This run uses the ASAP7 PDK with modified .lib files. The gates' delay, capacitance and power values were changed, so the results differ from those of the original ASAP7. The other PDK files (.lef, .gds, wire RC) are unchanged.

File: config.mk
export PLATFORM = asap7
export DESIGN_NAME = board_cursor_flat
export DESIGN_NICKNAME = d
export VERILOG_FILES = /design/src/rtl/board_cursor_pkg.sv /design/src/rtl/board_cursor_if.sv /design/src/rtl/board_cursor_btn_edge.sv /design/src/rtl/board_cursor.sv /design/src/flat_wrapper.sv
export SDC_FILE = /design/constraint.sdc
export NUM_CORES = 1
export LEC_CHECK = 0
export BUFFER_PORTS_ARGS = -buffer_cell BUFx4_ASAP7_75t_R
export CAP_MARGIN = 15
export CORE_MARGIN = 1
export CORE_UTILIZATION = 54
export CORNER = WC
export CTS_BUF_LIST = BUFx16f_ASAP7_75t_R
export DETAILED_ROUTE_END_ITERATION = 16
export PLACE_DENSITY = 0.86
export SETUP_SLACK_MARGIN = 15.0
export SLEW_MARGIN = 5
export SYNTH_ARGS = -nofsm -noshare
export SYNTH_HDL_FRONTEND = slang
export SYNTH_SLANG_ARGS = --single-unit
export WC_NLDM_LIB_FILES = /design/modified/asap7sc7p5t_AO_RVT_SS_nldm_211120.lib /design/modified/asap7sc7p5t_INVBUF_RVT_SS_nldm_220122.lib /design/modified/asap7sc7p5t_OA_RVT_SS_nldm_211120.lib /design/modified/asap7sc7p5t_SIMPLE_RVT_SS_nldm_211120.lib /design/modified/asap7sc7p5t_SEQ_RVT_SS_nldm_220123.lib
File: constraint.sdc
# times in ps, capacitances in fF
create_clock -name clk -period 436 [get_ports clk]
set_input_delay 21.8 -clock clk [delete_from_list [all_inputs] [get_ports clk]]
set_output_delay 21.8 -clock clk [all_outputs]
set_load 10 [all_outputs]
File: src/rtl/board_cursor_pkg.sv
// Shared defaults and enumerations for the board cursor controller.
package board_pkg;

  localparam int DEF_ROWS = 3;
  localparam int DEF_COLS = 3;

  typedef enum logic [2:0] {
    CMD_NONE,
    CMD_SEL,
    CMD_NEXT,
    CMD_UP,
    CMD_DOWN,
    CMD_LEFT,
    CMD_RIGHT
  } cmd_e;

  typedef enum logic [1:0] {
    IDLE,
    PLACE,
    SEARCH
  } cursor_state_e;

endpackage

File: src/rtl/board_cursor_if.sv
// Button/board-state/cursor bundle between the board buttons, the game logic and the cursor controller.
interface board_cursor_if
  import board_pkg::*;
#(
  parameter int ROWS = DEF_ROWS,
  parameter int COLS = DEF_COLS
);
  localparam int CELLS = ROWS * COLS;
  localparam int IW    = $clog2(CELLS);
  localparam int RW    = $clog2(ROWS);
  localparam int CW    = $clog2(COLS);

  logic             btn_next;
  logic             btn_up;
  logic             btn_down;
  logic             btn_left;
  logic             btn_right;
  logic             btn_sel;
  logic             enable;
  logic [CELLS-1:0] occupied;
  logic [IW-1:0]    cursor;
  logic [RW-1:0]    cursor_row;
  logic [CW-1:0]    cursor_col;
  logic             busy;
  logic             place_valid;
  logic [IW-1:0]    place_idx;
  logic             sel_reject;
  logic             board_full;

  modport master (
    output btn_next, btn_up, btn_down, btn_left, btn_right, btn_sel, enable, occupied,
    input  cursor, cursor_row, cursor_col, busy, place_valid, place_idx, sel_reject, board_full
  );

  modport slave (
    input  btn_next, btn_up, btn_down, btn_left, btn_right, btn_sel, enable, occupied,
    output cursor, cursor_row, cursor_col, busy, place_valid, place_idx, sel_reject, board_full
  );

endinterface

File: src/rtl/board_cursor_btn_edge.sv
// Two-flop synchroniser plus registered rising-edge detect: one pulse per button press.
module btn_edge (
  input  logic clk,
  input  logic rst,
  input  logic i_raw,
  output logic o_pulse
);
  logic r_sync1;
  logic r_sync2;
  logic r_prev;
  logic r_pulse;

  always_ff @(posedge clk or negedge rst) begin
    if (!rst) begin
      r_sync1 <= 1'b0;
      r_sync2 <= 1'b0;
      r_prev  <= 1'b0;
      r_pulse <= 1'b0;
    end else begin
      r_sync1 <= i_raw;
      r_sync2 <= r_sync1;
      r_prev  <= r_sync2;
      r_pulse <= r_sync2 & ~r_prev;
    end
  end

  assign o_pulse = r_pulse;

endmodule

File: src/rtl/board_cursor.sv
// Cursor controller for a ROWS x COLS board: button decode, directional/next moves,
// optional free-cell search and placement strobes toward the game logic.
module board_cursor
  import board_pkg::*;
#(
  parameter int ROWS          = DEF_ROWS,
  parameter int COLS          = DEF_COLS,
  parameter bit SKIP_OCCUPIED = 1'b1
) (
  input logic           clk,
  input logic           rst,
  board_cursor_if.slave bus
);
  localparam int CELLS = ROWS * COLS;
  localparam int IW    = $clog2(CELLS);
  localparam int RW    = $clog2(ROWS);
  localparam int CW    = $clog2(COLS);

  typedef struct packed {
    logic [IW-1:0] idx;
    logic [RW-1:0] row;
    logic [CW-1:0] col;
  } pos_t;

  // Linear +1 with row/col carried alongside, so no division is ever needed.
  function automatic pos_t inc_pos(input pos_t p);
    pos_t n;
    n = p;
    if (p.col == CW'(COLS - 1)) begin
      n.col = '0;
      if (p.row == RW'(ROWS - 1)) begin
        n.row = '0;
        n.idx = '0;
      end else begin
        n.row = p.row + RW'(1);
        n.idx = p.idx + IW'(1);
      end
    end else begin
      n.col = p.col + CW'(1);
      n.idx = p.idx + IW'(1);
    end
    return n;
  endfunction

  logic [5:0]    w_raw;
  logic [5:0]    w_pulse;
  cmd_e          w_cmd;
  cursor_state_e r_state, w_state_next;
  pos_t          r_pos, w_pos_next;
  pos_t          r_cand, w_cand_next;
  logic [IW-1:0] r_steps, w_steps_next;
  logic [IW-1:0] r_place_idx, w_place_idx_next;
  logic          r_sel_reject, w_sel_reject_next;

  assign w_raw = {bus.btn_right, bus.btn_left, bus.btn_down, bus.btn_up, bus.btn_next, bus.btn_sel};

  generate
    for (genvar gi = 0; gi < 6; gi++) begin : g_btn
      btn_edge u_btn_edge (
        .clk     (clk),
        .rst     (rst),
        .i_raw   (w_raw[gi]),
        .o_pulse (w_pulse[gi])
      );
    end
  endgenerate

  always_comb begin
    w_cmd = CMD_NONE;
    if      (w_pulse[0]) w_cmd = CMD_SEL;
    else if (w_pulse[1]) w_cmd = CMD_NEXT;
    else if (w_pulse[2]) w_cmd = CMD_UP;
    else if (w_pulse[3]) w_cmd = CMD_DOWN;
    else if (w_pulse[4]) w_cmd = CMD_LEFT;
    else if (w_pulse[5]) w_cmd = CMD_RIGHT;
  end

  always_comb begin
    w_state_next      = r_state;
    w_pos_next        = r_pos;
    w_cand_next       = r_cand;
    w_steps_next      = r_steps;
    w_place_idx_next  = r_place_idx;
    w_sel_reject_next = 1'b0;
    case (r_state)
      IDLE: begin
        if (bus.enable) begin
          case (w_cmd)
            CMD_SEL: begin
              if (bus.occupied[r_pos.idx]) begin
                w_sel_reject_next = 1'b1;
              end else begin
                w_place_idx_next = r_pos.idx;
                w_state_next     = PLACE;
              end
            end
            CMD_NEXT: begin
              if (SKIP_OCCUPIED) begin
                w_cand_next  = inc_pos(r_pos);
                w_steps_next = '0;
                w_state_next = SEARCH;
              end else begin
                w_pos_next = inc_pos(r_pos);
              end
            end
            CMD_UP: begin
              w_pos_next.row = (r_pos.row == '0) ? RW'(ROWS - 1) : r_pos.row - RW'(1);
              w_pos_next.idx = (r_pos.row == '0) ? r_pos.idx + IW'((ROWS - 1) * COLS)
                                                 : r_pos.idx - IW'(COLS);
            end
            CMD_DOWN: begin
              w_pos_next.row = (r_pos.row == RW'(ROWS - 1)) ? '0 : r_pos.row + RW'(1);
              w_pos_next.idx = (r_pos.row == RW'(ROWS - 1)) ? r_pos.idx - IW'((ROWS - 1) * COLS)
                                                            : r_pos.idx + IW'(COLS);
            end
            CMD_LEFT: begin
              w_pos_next.col = (r_pos.col == '0) ? CW'(COLS - 1) : r_pos.col - CW'(1);
              w_pos_next.idx = (r_pos.col == '0) ? r_pos.idx + IW'(COLS - 1) : r_pos.idx - IW'(1);
            end
            CMD_RIGHT: begin
              w_pos_next.col = (r_pos.col == CW'(COLS - 1)) ? '0 : r_pos.col + CW'(1);
              w_pos_next.idx = (r_pos.col == CW'(COLS - 1)) ? r_pos.idx - IW'(COLS - 1)
                                                            : r_pos.idx + IW'(1);
            end
            default: ;
          endcase
        end
      end
      PLACE: begin
        if (SKIP_OCCUPIED) begin
          w_cand_next  = inc_pos(r_pos);
          w_steps_next = '0;
          w_state_next = SEARCH;
        end else begin
          w_state_next = IDLE;
        end
      end
      SEARCH: begin
        // The original cell is the last candidate, so a full lap leaves the cursor put.
        if (!bus.occupied[r_cand.idx]) begin
          w_pos_next   = r_cand;
          w_state_next = IDLE;
        end else if (r_steps == IW'(CELLS - 1)) begin
          w_state_next = IDLE;
        end else begin
          w_cand_next  = inc_pos(r_cand);
          w_steps_next = r_steps + IW'(1);
        end
      end
      default: w_state_next = IDLE;
    endcase
  end

  always_ff @(posedge clk or negedge rst) begin
    if (!rst) begin
      r_state      <= IDLE;
      r_pos        <= '0;
      r_cand       <= '0;
      r_steps      <= '0;
      r_place_idx  <= '0;
      r_sel_reject <= 1'b0;
    end else begin
      r_state      <= w_state_next;
      r_pos        <= w_pos_next;
      r_cand       <= w_cand_next;
      r_steps      <= w_steps_next;
      r_place_idx  <= w_place_idx_next;
      r_sel_reject <= w_sel_reject_next;
    end
  end

  assign bus.cursor      = r_pos.idx;
  assign bus.cursor_row  = r_pos.row;
  assign bus.cursor_col  = r_pos.col;
  assign bus.busy        = (r_state == SEARCH) || (SKIP_OCCUPIED && (r_state == PLACE));
  assign bus.place_valid = (r_state == PLACE);
  assign bus.place_idx   = r_place_idx;
  assign bus.sel_reject  = r_sel_reject;
  assign bus.board_full  = &bus.occupied;

endmodule

File: src/flat_wrapper.sv
// flat-port wrapper written by rule: the top's interface ports become plain ports
module board_cursor_flat import board_pkg::*;
#(
  parameter int ROWS          = DEF_ROWS,
  parameter int COLS          = DEF_COLS,
  parameter bit SKIP_OCCUPIED = 1'b1
)
  (clk, rst, bus_btn_next, bus_btn_up, bus_btn_down, bus_btn_left, bus_btn_right, bus_btn_sel, bus_enable, bus_occupied, bus_cursor, bus_cursor_row, bus_cursor_col, bus_busy, bus_place_valid, bus_place_idx, bus_sel_reject, bus_board_full);
  board_cursor_if #(.ROWS(ROWS), .COLS(COLS)) bus_i ();
  input logic clk;
  input logic rst;
  input wire logic [$bits(bus_i.btn_next)-1:0] bus_btn_next;
  input wire logic [$bits(bus_i.btn_up)-1:0] bus_btn_up;
  input wire logic [$bits(bus_i.btn_down)-1:0] bus_btn_down;
  input wire logic [$bits(bus_i.btn_left)-1:0] bus_btn_left;
  input wire logic [$bits(bus_i.btn_right)-1:0] bus_btn_right;
  input wire logic [$bits(bus_i.btn_sel)-1:0] bus_btn_sel;
  input wire logic [$bits(bus_i.enable)-1:0] bus_enable;
  input wire logic [$bits(bus_i.occupied)-1:0] bus_occupied;
  output wire logic [$bits(bus_i.cursor)-1:0] bus_cursor;
  output wire logic [$bits(bus_i.cursor_row)-1:0] bus_cursor_row;
  output wire logic [$bits(bus_i.cursor_col)-1:0] bus_cursor_col;
  output wire logic [$bits(bus_i.busy)-1:0] bus_busy;
  output wire logic [$bits(bus_i.place_valid)-1:0] bus_place_valid;
  output wire logic [$bits(bus_i.place_idx)-1:0] bus_place_idx;
  output wire logic [$bits(bus_i.sel_reject)-1:0] bus_sel_reject;
  output wire logic [$bits(bus_i.board_full)-1:0] bus_board_full;
  assign bus_i.btn_next = bus_btn_next;
  assign bus_i.btn_up = bus_btn_up;
  assign bus_i.btn_down = bus_btn_down;
  assign bus_i.btn_left = bus_btn_left;
  assign bus_i.btn_right = bus_btn_right;
  assign bus_i.btn_sel = bus_btn_sel;
  assign bus_i.enable = bus_enable;
  assign bus_i.occupied = bus_occupied;
  assign bus_cursor = bus_i.cursor;
  assign bus_cursor_row = bus_i.cursor_row;
  assign bus_cursor_col = bus_i.cursor_col;
  assign bus_busy = bus_i.busy;
  assign bus_place_valid = bus_i.place_valid;
  assign bus_place_idx = bus_i.place_idx;
  assign bus_sel_reject = bus_i.sel_reject;
  assign bus_board_full = bus_i.board_full;
  board_cursor #(.ROWS(ROWS), .COLS(COLS), .SKIP_OCCUPIED(SKIP_OCCUPIED)) u_core (.clk(clk), .rst(rst), .bus(bus_i));
endmodule
File: asap7_excerpts/config.mk
# Excerpt of asap7/config.mk
# The design's config.mk overrides what is set with ?=.
export DONT_USE_CELLS          = *x1p*_ASAP7* *xp*_ASAP7*
export DONT_USE_CELLS          += SDF* ICG*
export IO_PLACER_H             ?= M4
export IO_PLACER_V             ?= M5
export PLACE_DENSITY ?= 0.60
export MIN_ROUTING_LAYER       ?= M2
export MIN_CLK_ROUTING_LAYER   ?= M4
export MAX_ROUTING_LAYER       ?= M7
File: asap7_excerpts/tech.lef
# Excerpt of asap7/lef/asap7_tech_1x_201209.lef
LAYER M1
  TYPE ROUTING ;
  DIRECTION VERTICAL ;
  PITCH 0.036 ;
  WIDTH 0.018 ;
END M1
LAYER M2
  TYPE ROUTING ;
  DIRECTION HORIZONTAL ;
  WIDTH 0.018 ;
  PITCH 0.045 0.036 ;
END M2
LAYER M3
  TYPE ROUTING ;
  DIRECTION VERTICAL ;
  PITCH 0.036 ;
  WIDTH 0.018 ;
END M3
LAYER M4
  TYPE ROUTING ;
  DIRECTION HORIZONTAL ;
  PITCH 0.048 ;
  WIDTH 0.024 ;
END M4
LAYER M5
  TYPE ROUTING ;
  DIRECTION VERTICAL ;
  PITCH 0.048 ;
  WIDTH 0.024 ;
END M5
LAYER M6
  TYPE ROUTING ;
  DIRECTION HORIZONTAL ;
  PITCH 0.064 ;
  WIDTH 0.032 ;
END M6
LAYER M7
  TYPE ROUTING ;
  DIRECTION VERTICAL ;
  PITCH 0.064 ;
  WIDTH 0.032 ;
  TYPE ROUTING ;
  DIRECTION VERTICAL ;
END M7
# Excerpt of asap7/lef/asap7sc7p5t_28_R_1x_220121a.lef
SITE asap7sc7p5t
  CLASS CORE ;
  SIZE 0.054 BY 0.270 ;
END asap7sc7p5t
File: asap7_excerpts/setRC.tcl
# Excerpt of asap7/setRC.tcl
# Resistance in kohm and capacitance in fF, per um of wire. Final timing uses extracted values instead.
set_layer_rc -layer M2 -resistance 4.62311E-02 -capacitance 1.84542E-01
set_layer_rc -layer M3 -resistance 3.63251E-02 -capacitance 1.53955E-01
set_layer_rc -layer M4 -resistance 2.03083E-02 -capacitance 1.89434E-01
set_layer_rc -layer M5 -resistance 1.93005E-02 -capacitance 1.71593E-01
set_layer_rc -layer M6 -resistance 1.18619E-02 -capacitance 1.76146E-01
set_layer_rc -layer M7 -resistance 1.25311E-02 -capacitance 1.47030E-01
set_wire_rc -signal -resistance 3.23151E-02 -capacitance 1.73323E-01
set_wire_rc -clock -resistance 5.13971E-02 -capacitance 1.44549E-01
File: asap7_excerpts/modified/cells.lib
/* modified .lib (not the original values) */
/* An excerpt, not the whole library; the values are the modified ones that the flow read. It holds,
   for a selection of cell families, the type with the most total area after synthesis of the first
   run. Some cells of the worst setup path after synthesis of the first run are included. Some of
   that path's arcs have their delay table, with only the index points near the path's slews and
   loads. Of an arc's conditions, only those that set its delay on the path are kept. The other
   tables are samples, cut to their first index points. Units and nominal conditions, the same in
   each file, are given once. Everything else is left out. */
/* /design/modified/asap7sc7p5t_AO_RVT_SS_nldm_211120.lib (modified) */
library (asap7sc7p5t_AO_RVT_SS_nldm_211120) {
  delay_model : table_lookup;
  capacitive_load_unit (1,ff);
  leakage_power_unit : "1pW";
  time_unit : "1ps";
  voltage_unit : "1V";
  nom_voltage : 0.63;
  lu_table_template (delay_template_7x7_x1) {
    variable_1 : input_net_transition;
    variable_2 : total_output_net_capacitance;
  }
  cell (AO21x1_ASAP7_75t_R) {
    area : 0.08748;
    leakage_power () {
      value : 1595.57;
    }
    pin (Y) {
      direction : output;
      function : "(A1 * A2) + (B)";
    }
    pin (A1) {
      direction : input;
      capacitance : 0.694583;
      rise_capacitance : 0.694583;
      fall_capacitance : 0.684531;
    }
    pin (A2) {
      direction : input;
      capacitance : 0.71314;
      rise_capacitance : 0.712819;
      fall_capacitance : 0.71314;
    }
    pin (B) {
      direction : input;
      capacitance : 0.71434;
      rise_capacitance : 0.70921;
      fall_capacitance : 0.71434;
    }
  }
  cell (AOI21x1_ASAP7_75t_R) {
    area : 0.11664;
    pin (Y) {
      direction : output;
      function : "(!A1 * !B) + (!A2 * !B)";
      timing () {
        related_pin : "A2";
        timing_sense : negative_unate;
        timing_type : combinational;
        cell_fall (delay_template_7x7_x1) {
          index_1 ("40, 80, 160");
          index_2 ("0.36, 0.72, 1.44");
          values ( \
            "10.6993, 12.1157, 14.6517", \
            "13.9996, 15.8735, 19.1279", \
            "18.3237, 20.9007, 25.321" \
          );
        }
      }
    }
    pin (A1) {
      direction : input;
      capacitance : 1.38976;
      rise_capacitance : 1.37809;
      fall_capacitance : 1.38976;
    }
    pin (A2) {
      direction : input;
      capacitance : 1.19523;
      rise_capacitance : 1.19523;
      fall_capacitance : 1.19219;
    }
    pin (B) {
      direction : input;
      capacitance : 1.43957;
      rise_capacitance : 1.43957;
      fall_capacitance : 1.43672;
    }
  }
}
/* /design/modified/asap7sc7p5t_INVBUF_RVT_SS_nldm_220122.lib (modified) */
library (asap7sc7p5t_INVBUF_RVT_SS_nldm_211120) {
  lu_table_template (delay_template_7x7_x1) {
    variable_1 : input_net_transition;
    variable_2 : total_output_net_capacitance;
  }
  cell (BUFx2_ASAP7_75t_R) {
    area : 0.0729;
    leakage_power () {
      value : 2036.77;
    }
    pin (Y) {
      direction : output;
      function : "A";
      timing () {
        related_pin : "A";
        timing_sense : positive_unate;
        timing_type : combinational;
        cell_rise (delay_template_7x7_x1) {
          index_1 ("10, 20, 40");
          index_2 ("5.76, 11.52, 23.04");
          values ( \
            "38.3037, 55.754, 90.0603", \
            "41.7011, 59.0829, 93.4938", \
            "48.0572, 65.361, 99.7806" \
          );
        }
      }
    }
    pin (A) {
      direction : input;
      capacitance : 0.54702;
      rise_capacitance : 0.54702;
      fall_capacitance : 0.546885;
    }
  }
  cell (INVx1_ASAP7_75t_R) {
    area : 0.04374;
    leakage_power () {
      value : 1117.31;
    }
    pin (Y) {
      direction : output;
      function : "!A";
      timing () {
        related_pin : "A";
        timing_sense : negative_unate;
        timing_type : combinational;
        cell_fall (delay_template_7x7_x1) {
          index_1 ("20, 40, 80");
          index_2 ("5.76, 11.52, 23.04");
          values ( \
            "35.9261, 62.0748, 114.235", \
            "43.1202, 69.2106, 121.262", \
            "57.6634, 83.9972, 135.6" \
          );
        }
      }
    }
    pin (A) {
      direction : input;
      capacitance : 0.607704;
      rise_capacitance : 0.607704;
      fall_capacitance : 0.607018;
    }
  }
}
/* /design/modified/asap7sc7p5t_OA_RVT_SS_nldm_211120.lib (modified) */
library (asap7sc7p5t_OA_RVT_SS_nldm_211120) {
  lu_table_template (delay_template_7x7_x1) {
    variable_1 : input_net_transition;
    variable_2 : total_output_net_capacitance;
  }
  cell (OA21x2_ASAP7_75t_R) {
    area : 0.10206;
    leakage_power () {
      value : 2345.94;
    }
    pin (Y) {
      direction : output;
      function : "(A1 * B) + (A2 * B)";
    }
    pin (A1) {
      direction : input;
      capacitance : 0.538655;
      rise_capacitance : 0.533748;
      fall_capacitance : 0.538655;
    }
    pin (A2) {
      direction : input;
      capacitance : 0.57007;
      rise_capacitance : 0.57007;
      fall_capacitance : 0.569252;
    }
    pin (B) {
      direction : input;
      capacitance : 0.558188;
      rise_capacitance : 0.558188;
      fall_capacitance : 0.551824;
    }
  }
  cell (OAI21x1_ASAP7_75t_R) {
    area : 0.11664;
    pin (Y) {
      direction : output;
      function : "(!A1 * !A2) + (!B)";
      timing () {
        related_pin : "B";
        timing_sense : negative_unate;
        timing_type : combinational;
        when : "(!A1 * A2)";
        cell_rise (delay_template_7x7_x1) {
          index_1 ("10, 20, 40");
          index_2 ("0.72, 1.44, 2.88");
          values ( \
            "7.80164, 9.70655, 13.4733", \
            "10.2391, 12.5568, 16.3089", \
            "13.5159, 16.753, 21.764" \
          );
        }
      }
    }
    pin (A1) {
      direction : input;
      capacitance : 1.07965;
      rise_capacitance : 1.07965;
      fall_capacitance : 1.0694;
    }
    pin (A2) {
      direction : input;
      capacitance : 0.918085;
      rise_capacitance : 0.918085;
      fall_capacitance : 0.916124;
    }
    pin (B) {
      direction : input;
      capacitance : 1.22594;
      rise_capacitance : 1.22497;
      fall_capacitance : 1.22594;
    }
  }
}
/* /design/modified/asap7sc7p5t_SIMPLE_RVT_SS_nldm_211120.lib (modified) */
library (asap7sc7p5t_SIMPLE_RVT_SS_nldm_211120) {
  lu_table_template (delay_template_7x7_x1) {
    variable_1 : input_net_transition;
    variable_2 : total_output_net_capacitance;
  }
  power_lut_template (power_template_7x7_x1) {
    variable_1 : input_transition_time;
    variable_2 : total_output_net_capacitance;
  }
  cell (AND2x2_ASAP7_75t_R) {
    area : 0.08748;
    leakage_power () {
      value : 1987.44;
    }
    pin (Y) {
      direction : output;
      function : "(A * B)";
      timing () {
        related_pin : "A";
        timing_sense : positive_unate;
        timing_type : combinational;
        cell_rise (delay_template_7x7_x1) {
          index_1 ("5, 10, 20");
          index_2 ("1.44, 2.88, 5.76");
          values ( \
            "18.9822, 22.7883, 29.4921", \
            "19.9387, 23.743, 30.4514", \
            "21.696, 25.4884, 32.1948" \
          );
        }
      }
      internal_power () {
        related_pin : "B";
        rise_power (power_template_7x7_x1) {
          index_1 ("5, 10, 20");
          index_2 ("1.44, 2.88, 5.76");
          values ( \
            "0.13746, 0.143449, 0.148768", \
            "0.135778, 0.141371, 0.146836", \
            "0.132263, 0.137443, 0.142603" \
          );
        }
      }
    }
    pin (A) {
      direction : input;
      capacitance : 0.55042;
      rise_capacitance : 0.55042;
      fall_capacitance : 0.537699;
    }
    pin (B) {
      direction : input;
      capacitance : 0.603177;
      rise_capacitance : 0.602562;
      fall_capacitance : 0.603177;
    }
  }
  cell (NAND2x1_ASAP7_75t_R) {
    area : 0.08748;
    leakage_power () {
      value : 1580.85;
    }
    pin (Y) {
      direction : output;
      function : "(!A) + (!B)";
      timing () {
        related_pin : "A";
        timing_sense : negative_unate;
        timing_type : combinational;
        cell_rise (delay_template_7x7_x1) {
          index_1 ("40, 80, 160");
          index_2 ("2.88, 5.76");
          values ( \
            "44.6444, 63.974", \
            "59.7027, 80.2289", \
            "81.2291, 109.081" \
          );
        }
      }
    }
    pin (A) {
      direction : input;
      capacitance : 1.14687;
      rise_capacitance : 1.14687;
      fall_capacitance : 1.1066;
    }
    pin (B) {
      direction : input;
      capacitance : 1.14631;
      rise_capacitance : 1.1462;
      fall_capacitance : 1.14631;
    }
  }
  cell (NOR2x1_ASAP7_75t_R) {
    area : 0.08748;
    leakage_power () {
      value : 1920.59;
    }
    pin (Y) {
      direction : output;
      function : "(!A * !B)";
      timing () {
        related_pin : "A";
        timing_sense : negative_unate;
        timing_type : combinational;
        cell_rise (delay_template_7x7_x1) {
          index_1 ("5, 10");
          index_2 ("0.72, 1.44");
          values ( \
            "8.50627, 11.3428", \
            "9.50185, 12.3595" \
          );
        }
      }
    }
    pin (A) {
      direction : input;
      capacitance : 1.06243;
      rise_capacitance : 1.03179;
      fall_capacitance : 1.06243;
    }
    pin (B) {
      direction : input;
      capacitance : 1.07989;
      rise_capacitance : 1.07989;
      fall_capacitance : 1.07794;
    }
  }
  cell (OR3x1_ASAP7_75t_R) {
    area : 0.08748;
    leakage_power () {
      value : 1694.45;
    }
    pin (Y) {
      direction : output;
      function : "(A) + (B) + (C)";
      timing () {
        related_pin : "C";
        timing_sense : positive_unate;
        timing_type : combinational;
        cell_fall (delay_template_7x7_x1) {
          index_1 ("5, 10, 20");
          index_2 ("0.72, 1.44, 2.88");
          values ( \
            "43.9963, 49.631, 58.8435", \
            "45.1689, 50.809, 60.0384", \
            "47.2156, 52.847, 62.056" \
          );
        }
      }
    }
    pin (A) {
      direction : input;
      capacitance : 0.499753;
      rise_capacitance : 0.499753;
      fall_capacitance : 0.499079;
    }
    pin (B) {
      direction : input;
      capacitance : 0.464922;
      rise_capacitance : 0.458921;
      fall_capacitance : 0.464922;
    }
    pin (C) {
      direction : input;
      capacitance : 0.465396;
      rise_capacitance : 0.457266;
      fall_capacitance : 0.465396;
    }
  }
  cell (TIEHIx1_ASAP7_75t_R) {
    area : 0.04374;
    leakage_power () {
      value : 1.20752;
    }
    pin (H) {
      direction : output;
      function : "1";
    }
  }
  cell (XNOR2x2_ASAP7_75t_R) {
    area : 0.16038;
    leakage_power () {
      value : 3870.35;
    }
    pin (Y) {
      direction : output;
      function : "(A * B) + (!A * !B)";
      timing () {
        related_pin : "A";
        timing_sense : positive_unate;
        timing_type : combinational;
        when : "B";
        cell_rise (delay_template_7x7_x1) {
          index_1 ("5, 10");
          index_2 ("1.44, 2.88");
          values ( \
            "25.7807, 30.5386", \
            "26.8506, 31.6102" \
          );
        }
      }
      internal_power () {
        related_pin : "B";
        when : "!A";
        rise_power (power_template_7x7_x1) {
          index_1 ("5, 10, 20");
          index_2 ("1.44, 2.88, 5.76");
          values ( \
            "0.239111, 0.242523, 0.245825", \
            "0.236923, 0.240263, 0.243578", \
            "0.234765, 0.238124, 0.241456" \
          );
        }
      }
    }
    pin (A) {
      direction : input;
      capacitance : 1.14578;
      rise_capacitance : 1.14475;
      fall_capacitance : 1.14578;
    }
    pin (B) {
      direction : input;
      capacitance : 1.09066;
      rise_capacitance : 1.09066;
      fall_capacitance : 0.982533;
    }
  }
}
/* /design/modified/asap7sc7p5t_SEQ_RVT_SS_nldm_220123.lib (modified) */
library (asap7sc7p5t_SEQ_RVT_SS_nldm_220123) {
  lu_table_template (delay_template_7x7) {
    variable_1 : input_net_transition;
    variable_2 : total_output_net_capacitance;
  }
  power_lut_template (passive_power_template_7x1) {
    variable_1 : input_transition_time;
  }
  cell (DFFASRHQNx1_ASAP7_75t_R) {
    area : 0.37908;
    leakage_power () {
      value : 4364.79;
    }
    pin (QN) {
      direction : output;
      function : "IQN";
      timing () {
        related_pin : "CLK";
        timing_sense : non_unate;
        timing_type : rising_edge;
        cell_rise (delay_template_7x7) {
          index_1 ("5, 10, 20");
          index_2 ("0.72, 1.44");
          values ( \
            "83.7063, 92.7315", \
            "85.7509, 94.7924", \
            "89.8783, 98.9284" \
          );
        }
      }
    }
    pin (CLK) {
      direction : input;
      capacitance : 0.494739;
      rise_capacitance : 0.494739;
      fall_capacitance : 0.494071;
      internal_power () {
        when : "(!D * !RESETN * !SETN * !QN)";
        rise_power (passive_power_template_7x1) {
          index_1 ("5, 10");
          values ( \
            "0.131606, 0.130632" \
          );
        }
      }
    }
    pin (D) {
      direction : input;
      capacitance : 0.601705;
      rise_capacitance : 0.601705;
      fall_capacitance : 0.59473;
    }
    pin (RESETN) {
      direction : input;
      capacitance : 0.802588;
      rise_capacitance : 0.802588;
      fall_capacitance : 0.799215;
    }
    pin (SETN) {
      direction : input;
      capacitance : 1.17011;
      rise_capacitance : 1.17011;
      fall_capacitance : 1.16953;
    }
    ff (IQN,IQNN) {
      clear : "!SETN";
      clocked_on : "CLK";
      next_state : "!D";
      preset : "!RESETN";
    }
  }
}
(results with the modified .lib)
# The excerpt's cells in the synthesized netlist of the first run
[synth_cell_usage]
columns = ["lib_cell", "count", "total_area_um2"]
rows = [
  ["DFFASRHQNx1", 51, 19.333],
  ["XNOR2x2", 13, 2.085],
  ["AND2x2", 23, 2.012],
  ["INVx1", 45, 1.968],
  ["AO21x1", 19, 1.662],
  ["OA21x2", 15, 1.531],
  ["OR3x1", 16, 1.400],
  ["OAI21x1", 9, 1.050],
  ["AOI21x1", 8, 0.933],
  ["NAND2x1", 10, 0.875],
  ["NOR2x1", 10, 0.875],
  ["BUFx2", 10, 0.729],
  ["TIEHIx1", 1, 0.044],
  ["types not in the excerpt (28)", 92, 10.775],
  ["all cells", 322, 45.271],
]

# Worst setup path after synthesis of the first run, arc by arc
# OpenSTA, ideal clock, no wires.
[synth_launch]
path_type = "register to register"
launch_clock_arrival_ps = 0.0
[synth_path_arcs]
columns = ["lib_cell", "pins", "edge_in_out", "input_transition_ps", "output_load_fF", "cell_delay_ps"]
rows = [
  ["DFFASRHQNx1", "CLK -> QN", "rise -> rise", 0.0, 0.55, 79.5],
  ["BUFx2", "A -> Y", "rise -> rise", 30.1, 6.48, 47.1],
  ["INVx1", "A -> Y", "rise -> fall", 47.8, 12.71, 77.4],
  ["NAND2x1", "A -> Y", "fall -> rise", 121.3, 4.28, 82.7],
  ["AOI21x1", "A2 -> Y", "rise -> fall", 99.8, 0.50, 15.9],
  ["AO32x1", "B2 -> Y", "fall -> fall", 17.6, 1.61, 34.3],
  ["OR3x1", "C -> Y", "fall -> fall", 17.9, 1.23, 50.7],
  ["OAI21x1", "B -> Y", "fall -> rise", 27.4, 0.57, 10.9],
  ["OA21x2", "A2 -> Y", "rise -> rise", 17.3, 0.60, 23.5],
]
[synth_capture]
t_arrival_ps = 422.0
t_required_ps = 399.1
path_slack_ps = -22.9

(results with the modified .lib)
==> results.txt, run 1 <==
FMAX: 2360 MHz
Seq/Total Area, Yosys: 42.7%
die width: 11.2 microns
cell with the most instances after synthesis: DFFASRHQNx1
Synth area leaders: DFFASRHQNx1 (43%), XNOR2x2 (4.6%), AND2x2 (4.4%)
initial core utilization: 55.7%
failing checks: negative hold slack
clock latency at the later pin of the worst-skew pair: 55 ps
Slew headroom: 40.1%
clock power share: 15.3%
Post-DRT Antenna Nets: 0
Clock Skews: 4.96 ps
M4 wire length: 100 microns
R2R cell count: 6
worst setup margin: 13.0 ps
root buffer cell: BUFx16f
Area Growth Syn to Fin: 27.6%
r2r endpoint: u_core.bus.cursor_col[0]
CTS Buf Count: 5
die area: 124 sq um
unrepaired setup endpoints after global routing: true
worst r2r src: u_core.r_cand[6]
power share of the combinational group: 67.6%
Core Footprint: 81.3 sq um
Seq cells post-synth: 51
GRT Util Overall: 9.06%
Synth async-reset ratio: 100%
Pre-antenna DRT Iters: 4
Post-Syn Area per Cell: 0.141 sq um
Hold Path Class: in -> async
Top delay family on crit path: compound AO/OA/AOI/OAI gates
crit path DAT: 441 ps
share of layout cells above drive strength 1: 40.3%
CTS tree: built
final wirelength: 895 microns
Setup violations, final: 0
Yosys cell types: 41
max-cap check violation count: 0
deepest clock path buffer count: 2
max-slew violations: 0
first-pass GRT wire length: 1470 microns
vias: 3467
Yosys top cell by area: DFFASRHQNx1
Leak: 649 nW
synthesized area: 45.3 sq um
DP HPWL: 662 microns
CP most frequent cell: OA211x2
CP Class: reg -> reg
PortBufs: 33
CP startpoint: u_core.r_cand[6]
Post-synth top cells: DFFASRHQNx1 (51), INVx1 (45), AND2x2 (23), AND3x1 (19), AO21x1 (19)
R2R Setup Slk: 13 ps
M3 wire len: 483 microns
Max IR drop VDD: 4280 uV
Cell Pwr Density: 10500 mW/mm^2
CP startpoint kind: register
share of the synthesized area in the top cell type: 42.7%
WP buf/inv: 1
final hold vios: 2
outcome: finished with violations
ant diodes: 0
Tmin final: 423 ps
top_reg_cell synth: DFFASRHQNx1
clk slew on worst S/H paths: 19 ps
final setup TNS: 0 ps
Req. time, crit path: 454 ps
Critical Path, Cell by Cell: INVx3, OR5x1, OA211x2, OA21x2, OA211x2, AOI21x1
largest net degree at the start of global routing: 52
hold_ws: -0.557 ps
row count: 33
vias in the first global route: 3175
Final Power: 0.607 mW
total I/O pin count: 34
Iter 0 DRT Violations: 145
Worst setup EP type: register
dpl ws: 4.13 ps
clk sinks: 51
M2 wire length: 293 microns
Gate Count Post-Synth: 322
CP endpoint: u_core.bus.cursor_col[0]
NumNets Final: 471
Remaining DRCs: 0
Sw Pwr: 0.327 mW
fin util: 71.0%
Max FO, Critical Path: 5
final worst-path cycle share: 97.0%
routability cong.: 0.606
Critical Path Stages: 6
internal power: 0.279 mW
vias per inst: 6.67
Routed WL per cell: 1.72 microns
slew at the pin closest to its max-slew limit: 192 ps
sequential share of power: 17.0%
slowest stage cell, crit path: DFFASRHQNx1
htree depth: 2
Overflow after GRT: 0
fraction of power spent switching nets: 53.9%
Syn. warnings: 1
die height: 11.2 microns
slowest stage delay, CP: 121 ps
logic make-up (layout without fill, tap and decap cells):
| kind of cell | Yosys count | in the layout | synth area share, % |
|---|---|---|---|
| AND/OR/NAND/NOR | 100 | 100 | 20.2 |
| AO/OA/AOI/OAI | 89 | 89 | 22.9 |
| buffers and inverters | 67 | 149 | 9.08 |
| flip-flops | 51 | 51 | 42.7 |
| XOR/XNOR | 14 | 14 | 4.96 |
| other | 1 | 51 | 0.0966 |
metrics by stage:
step,hold slack [ps],cells,cell area [sq um]
final,-0.557,520,57.8
after global placement,36.2,483,53.3
after CTS,4.51,512,57.1
after global routing,5.02,520,57.8
after floorplan,-9.56,372,47.5
after detailed placement,36.2,483,53.3
cell usage in the layout (no fill, tap or decap), types with 7 or more instances in the layout:
cell type    Yosys  final
OR2x2            8      8
BUFx4            0     33
BUFx2           10     46
XNOR2x2         13     13
OA211x2          9      9
AO32x1           9      9
AO21x1          19     19
OR3x1           16     16
NOR2x1          10      9
AOI21x1          8      8
OA21x2          15     15
NAND2x1         10     10
DFFASRHQNx1     51     51
TIEHIx1          1     51
OAI21x1          9      9
AND2x2          23     23
INVx1           45     42
AO221x1          7      7
AND3x1          19     19
BUFx3            0     11
power by group through the flow:
| stage | Combinational (mW) | Clock, mW | Sequential (mW) |
|---|---|---|---|
| finish | 0.410 | 0.0931 | 0.103 |
| global route | 0.426 | 0.0975 | 0.105 |
| CTS | 0.397 | 0.0941 | 0.105 |
| detailed placement | 0.384 | 0 | 0.106 |
| global placement | 0.381 | 0 | 0.106 |
| floorplan | 0.328 | 0 | 0.102 |
layer usage:
| layer | vias up | track usage, % | share of wire (%) |
|---|---|---|---|
| M1 | 1318 | - | - |
| M2 | 1855 | 20.2 | 33 |
| M3 | 265 | 19.8 | 54 |
| M4 | 29 | 1.76 | 11 |
| M5 | 0 | 2.00 | 2.0 |
| M6 | 0 | 0 | 0 |
| M7 | - | 0 | 0 |
worst min-delay path by stage:
stage	start	end	slack, ps	depth (start not counted)
after floorplan	rst	u_core.bus.cursor[0]	-10	0
after global placement	bus_btn_next	u_core.g_btn[1].u_btn_edge.r_sync1	36	1
after detailed placement	bus_btn_up	u_core.g_btn[2].u_btn_edge.r_sync1	36	1
after CTS	rst	u_core.bus.cursor_col[1]	5	1
after global routing	rst	u_core.bus.cursor_col[1]	5	1
final	rst	u_core.bus.cursor_col[1]	-0.6	1
area by class of cell:
type / instances / area (sq um)
Clock buffer: 6 / 1.92
Sequential cell: 51 / 19.3
Multi-Input combinational cell: 203 / 21.9
Clock inverter: 2 / 0.160
Timing Repair Buffer: 92 / 7.98
Tie cell: 51 / 2.23
Fill cell: 373 / 23.5
Inverter: 49 / 2.36
Tap cell: 66 / 1.92
worst register-to-register path, stage by stage, from the launching register on:
cell	delay [ps]
DFFASRHQNx1	121
INVx3	19
OR5x1	87
OA211x2	63
OA21x2	39
OA211x2	45
AOI21x1	12
flip-flops by register name (all words and copies together) (netlist names):
name / count
u_core.r_cand: 8
u_core.g_btn.u_btn_edge.o_pulse: 6
u_core.g_btn.u_btn_edge.r_prev: 6
u_core.g_btn.u_btn_edge.r_sync1: 6
u_core.g_btn.u_btn_edge.r_sync2: 6
u_core.bus.cursor: 4
u_core.bus.place_idx: 4
u_core.r_steps: 4
u_core.bus.cursor_col: 2
u_core.bus.cursor_row: 2
u_core.r_state: 2
u_core.bus.sel_reject: 1
repair_timing:
| item | CTS | global route |
|---|---|---|
| hold buffers | 12 | 0 |
| pin swaps | 3 | 10 |
| endpoints found under the hold margin | 6 | 0 |
| setup endpoints to repair | 13 | 14 |
| gates resized for setup | 4 | 5 |
| setup buffers | 9 | 8 |
No activity file was read; power rests on OpenSTA's default activity.
==> run 2: changes to the inputs <==
- GPL_TIMING_DRIVEN: default -> 0
(results with the modified .lib)
==> results.txt, run 2 (synthesis gave the netlist of run 1 again) <==
slew at the pin closest to its max-slew limit: 196 ps (+4.07 ps)
Overflow after GRT: 0 (unchanged)
Hold Path Class: in -> async
Max IR drop VDD: 4330 uV (+1.0%)
Leak: 653 nW (+0.65%)
CP Class: reg -> reg
htree depth: 2 (unchanged)
fin util: 70.5% (-0.52 points)
final setup TNS: 0 ps (unchanged)
CTS tree: built
unrepaired setup endpoints after global routing: true
row count: 33 (unchanged)
M4 wire length: 93 microns (-7.0%)
Area Growth Syn to Fin: 26.7%
Slew headroom: 38.8% (-1.3 points)
die height: 11.2 microns (unchanged)
Core Footprint: 81.3 sq um (unchanged)
CP startpoint kind: register
CTS Buf Count: 5 (unchanged)
M3 wire len: 477 microns (-1.2%)
DP HPWL: 655 microns (-1.0%)
Pre-antenna DRT Iters: 4 (unchanged)
share of layout cells above drive strength 1: 40.0% (-0.35 points)
final wirelength: 888 microns (-0.78%)
outcome: finished, final reports clean
final hold vios: 0 (-2)
Max FO, Critical Path: 7 (+2)
vias: 3442 (-0.72%)
Setup violations, final: 0 (unchanged)
ant diodes: 0 (unchanged)
max-slew violations: 0 (unchanged)
die width: 11.2 microns (unchanged)
max-cap check violation count: 0 (unchanged)
M2 wire length: 294 microns (+0.34%)
largest net degree at the start of global routing: 52 (unchanged)
FMAX: 2310 MHz (-2.3%)
total I/O pin count: 34 (unchanged)
Req. time, crit path: 455 ps (about the same)
crit path DAT: 452 ps (+11 ps)
initial core utilization: 55.7% (unchanged)
clk slew on worst S/H paths: 20 ps (about the same)
root buffer cell: BUFx16f
Clock Skews: 5.49 ps (+0.524 ps)
PortBufs: 33 (unchanged)
Cell Pwr Density: 10400 mW/mm^2 (-0.85%)
GRT Util Overall: 8.78% (-0.28 points)
largest reg by FF count: u_core.r_cand
first-pass GRT wire length: 1410 microns (-4.2%)
deepest clock path buffer count: 2 (unchanged)
vias per inst: 6.76 (+1.4%)
die area: 124 sq um (unchanged)
most frequent cells in the layout: DFFASRHQNx1 (51), TIEHIx1 (51), INVx1 (39), BUFx2 (34), BUFx4 (33)
hold_ws: 16.4 ps (+16.9 ps)
vias in the first global route: 3129 (-1.4%)
Post-DRT Antenna Nets: 0 (unchanged)
clk sinks: 51 (unchanged)
routability cong.: 0.576 (-4.9%)
Iter 0 DRT Violations: 56 (-61%)
max FFs per register: 8 (unchanged)
Remaining DRCs: 0 (unchanged)
NumNets Final: 460 (-2.3%)
final worst-path cycle share: 99.3% (+2.3 points)
Tmin final: 433 ps (+10.1 ps)
Routed WL per cell: 1.74 microns (+1.4%)
Worst setup EP type: register
clock latency at the later pin of the worst-skew pair: 56 ps (about the same)
## run 2: changes by cell type in the layout (fill, tap and decap cells not counted), moves of 2 or more
cell / previous run / this run
BUFx6f: 2 / 8
BUFx2: 46 / 34
BUFx5: 0 / 2
INVx1: 42 / 39
INVx2: 5 / 9
BUFx3: 11 / 2
## run 2: power by group
group	internal (mW)	total (mW)	switching, mW	leakage [nW]
registers	0.0820	0.104	0.0217	132
clock network	0.0407	0.0864	0.0456	44.3
logic	0.149	0.407	0.257	477
## run 2: path summary, 6_finish.rpt
| kind | start | end | slack (ps) | cells past startpoint |
|---|---|---|---|---|
| worst max-delay path | u_core.r_cand[4] | u_core.bus.cursor[0] | 3 | 10 |
| worst min-delay path | rst | u_core.bus.cursor_row[0] | 16 | 2 |
| worst max register to register | u_core.r_cand[4] | u_core.bus.cursor[0] | 3 | 10 |
| worst min register to register | u_core.g_btn[0].u_btn_edge.r_sync1 | u_core.g_btn[0].u_btn_edge.r_sync2 | 75 | 1 |
| max in group asynchronous | rst | u_core.r_cand[7] | 362 | 2 |
| min in group clk | bus_btn_right | u_core.g_btn[5].u_btn_edge.r_sync1 | 22 | 3 |
## run 2: what timing repair did
item | in CTS | in global routing
gates resized for setup | 5 | 6
setup buffers | 11 | 5
pin swaps | 5 | 6
hold endpoints to repair | 6 | 1
hold buffers | 12 | 1
cloned | 0 | 1
endpoints found under the setup margin | 21 | 16
## run 2: per-stage QoR
step	cell area, sq um	instances	total power, mW	setup slack, ps
floorplan	47.5	372	0.429	-13.8
global route	57.3	509	0.619	-5.42
global placement	52.8	471	0.482	-34.6
finish	57.3	509	0.597	2.90
CTS	56.6	502	0.588	6.77
detailed placement	52.8	471	0.487	-37.1
## run 2: worst max-delay path, stage by stage, from the launching register on
cell and delay (ps):
DFFASRHQNx1 122, BUFx6f 41, OR2x2 38, OAI21x1 13
AO221x2 28, OA211x2 31, BUFx6f 27, OAI22x1 19
BUFx6f 36, OAI21x1 15, OA21x2 25
## run 2: final cells by class
cell class	instances	area, sq um
tie cells	51	2.23
clock buffers	5	1.60
inverters	49	2.36
multi-input cells	203	21.9
fillers	388	24.0
well taps	66	1.92
clock inverters	3	0.248
repair buffers	63	5.73
plain buffers	18	1.98
flip-flops and latches	51	19.3
## run 2: layer usage
metal  vias to the layer above  GRT usage [%]  share of wire (%)
M5                           0           2.24                2.6
M7                           -              0                  0
M1                        1296              -                  -
M2                        1903           18.9                 33
M4                          27           1.89                 10
M6                           0              0                  0
M3                         216           19.4                 54
==> run 3: changes to the inputs <==
- BUFFER_PORTS_ARGS: -buffer_cell BUFx4_ASAP7_75t_R -> default
- CORE_UTILIZATION: 54 -> 55
- DONT_BUFFER_PORTS: default -> 1
- HOLD_SLACK_MARGIN: default -> 15.0
- PLACE_DENSITY: 0.86 -> 0.84
(results with the modified .lib)
==> results.txt, run 3 (synthesis gave the netlist of run 1 again) <==
outcome: finished, final reports clean
Pre-antenna DRT Iters: 4 (unchanged)
Iter 0 DRT Violations: 109 (+95%)
largest reg by FF count: u_core.r_cand
GRT Util Overall: 8.98% (+0.20 points)
crit path DAT: 453 ps (about the same)
Max FO, Critical Path: 6 (-1)
NumNets Final: 442 (-3.9%)
most frequent cells in the layout: DFFASRHQNx1 (51), TIEHIx1 (51), BUFx2 (45), INVx1 (38), AND2x2 (22)
Slew headroom: 40.9% (+2.1 points)
Area Growth Syn to Fin: 23.5%
dpl ws: -36.4 ps (+0.725 ps)
Final Power: 0.595 mW (-0.40%)
M4 wire length: 99 microns (+6.5%)
Hold Path Class: in -> async
initial core utilization: 56.3% (+0.67 points)
routability cong.: 0.577 (+0.16%)
Post-DRT Antenna Nets: 0 (unchanged)
fraction of power spent switching nets: 55.5% (+1.2 points)
vias: 3413 (-0.84%)
die area: 123 sq um (-1.5%)
share of layout cells above drive strength 1: 39.1% (-0.90 points)
Routed WL per cell: 1.82 microns (+4.5%)
deepest clock path buffer count: 2 (unchanged)
root buffer cell: BUFx16f
Cell Pwr Density: 10600 mW/mm^2 (+2.1%)
max-cap check violation count: 0 (unchanged)
vias in the first global route: 3108 (-0.67%)
FMAX: 2310 MHz (about the same)
final hold vios: 0 (unchanged)
Tmin final: 433 ps (+0.348 ps)
Setup violations, final: 0 (unchanged)
Clock Skews: 4.48 ps (-1.00 ps)
CP Class: reg -> reg
Max IR drop VDD: 4570 uV (+5.7%)
die height: 11.1 microns (-0.75%)
Overflow after GRT: 0 (unchanged)
R2R Setup Slk: 3 ps (about the same)
vias per inst: 6.95 (+2.8%)
CTS tree: built
clk sinks: 51 (unchanged)
clock power share: 15.0% (+0.5 points)
Req. time, crit path: 456 ps (about the same)
Remaining DRCs: 0 (unchanged)
Sw Pwr: 0.330 mW (+1.8%)
final wirelength: 895 microns (+0.79%)
htree depth: 2 (unchanged)
ant diodes: 0 (unchanged)
first-pass GRT wire length: 1440 microns (+2.3%)
clk slew on worst S/H paths: 18 ps (-2 ps)
die width: 11.1 microns (-0.75%)
Core Footprint: 80.4 sq um (-1.2%)
max-slew violations: 0 (unchanged)
max FFs per register: 8 (unchanged)
row count: 33 (unchanged)
worst setup margin: 2.55 ps (-0.348 ps)
fin area: 55.9 sq um (-2.5%)
PortBufs: 0 (-100%)
M3 wire len: 471 microns (-1.3%)
largest net degree at the start of global routing: 52 (unchanged)
CTS Buf Count: 5 (unchanged)
final worst-path cycle share: 99.4% (about the same)
Worst setup EP type: register
slew at the pin closest to its max-slew limit: 189 ps (-6.75 ps)
sequential share of power: 17.7% (+0.3 points)
DP HPWL: 640 microns (-2.4%)
CP startpoint kind: register
unrepaired setup endpoints after global routing: true
internal power: 0.264 mW (-3.0%)
Leak: 624 nW (-4.5%)
power share of the combinational group: 67.3% (-0.9 points)
clock latency at the later pin of the worst-skew pair: 55 ps (about the same)
placed instance area: 49.4 sq um (-6.4%)
total I/O pin count: 34 (unchanged)
M2 wire length: 292 microns (-0.68%)
## run 3: changes by cell type in the layout (fill, tap and decap cells not counted), sizes merged
| cell | previous run | this run |
|---|---|---|
| BUF | 86 | 68 |
## run 3: critical path: stages (launching register included)
cell,delay [ps]
DFFASRHQNx1,115
BUFx6f,39
NAND2x1,14
OA211x2,46
AO21x1,23
OA211x2,40
BUFx6f,30
OA21x2,33
OA211x2,45
AOI21x1,13
## run 3: metrics by stage
stage / TNS [ps] / hold slack, ps / utilization (%) / cells
floorplan: -13.8 / -9.56 / - / 372
global placement: -104 / -8.35 / 61.5 / 438
detailed placement: -129 / -8.33 / 61.5 / 438
CTS: 0 / 23.2 / 69.0 / 488
global route: -20.9 / 19.2 / 69.6 / 491
finish: 0 / 16.8 / 69.6 / 491
## run 3: metal layers
metal | share of wire [%] | up-vias | GRT usage [%]
M7 | 0 | - | 0
M6 | 0 | 0 | 0
M5 | 3.6 | 0 | 2.56
M4 | 11 | 37 | 2.33
M3 | 53 | 241 | 19.6
M2 | 33 | 1875 | 19.1
M1 | - | 1260 | -
## run 3: worst paths after layout
kind | start | endpoint | cells after the start
max | u_core.r_cand[4] | u_core.bus.cursor_col[0] | 9
min | rst | u_core.bus.place_idx[1] | 3
max reg2reg | u_core.r_cand[4] | u_core.bus.cursor_col[0] | 9
min reg2reg | u_core.g_btn[3].u_btn_edge.r_sync1 | u_core.g_btn[3].u_btn_edge.r_sync2 | 1
max in group asynchronous | rst | u_core.g_btn[2].u_btn_edge.o_pulse | 3
min in group clk | bus_occupied[6] | u_core.r_state[0] | 4
## run 3: what timing repair did
item                       in CTS  in global routing
pin swaps                      10                 10
cloned                          0                  1
setup buffers                  12                  2
hold buffers                   31                  0
setup endpoints to repair      22                 16
hold endpoints to repair       59                  0
## run 3: layout make-up
type / count / area [sq um]
repair buffers: 46 / 3.85
clock buffers: 5 / 1.60
fillers: 372 / 24.4
multi-input cells: 203 / 22.3
tie cells: 51 / 2.23
flip-flops and latches: 51 / 19.3
inverters: 49 / 2.43
well taps: 66 / 1.92
plain buffers: 17 / 1.91
clock inverters: 3 / 0.306
## run 3: power groups by stage
stage / sequential, mW / combinational [mW] / clock (mW)
2_1_floorplan: 0.102 / 0.328 / 0
3_3_place_gp: 0.105 / 0.358 / 0
3_5_place_dp: 0.105 / 0.361 / 0
4_1_cts: 0.105 / 0.390 / 0.0901
5_1_grt: 0.108 / 0.415 / 0.0941
6_report: 0.105 / 0.400 / 0.0893
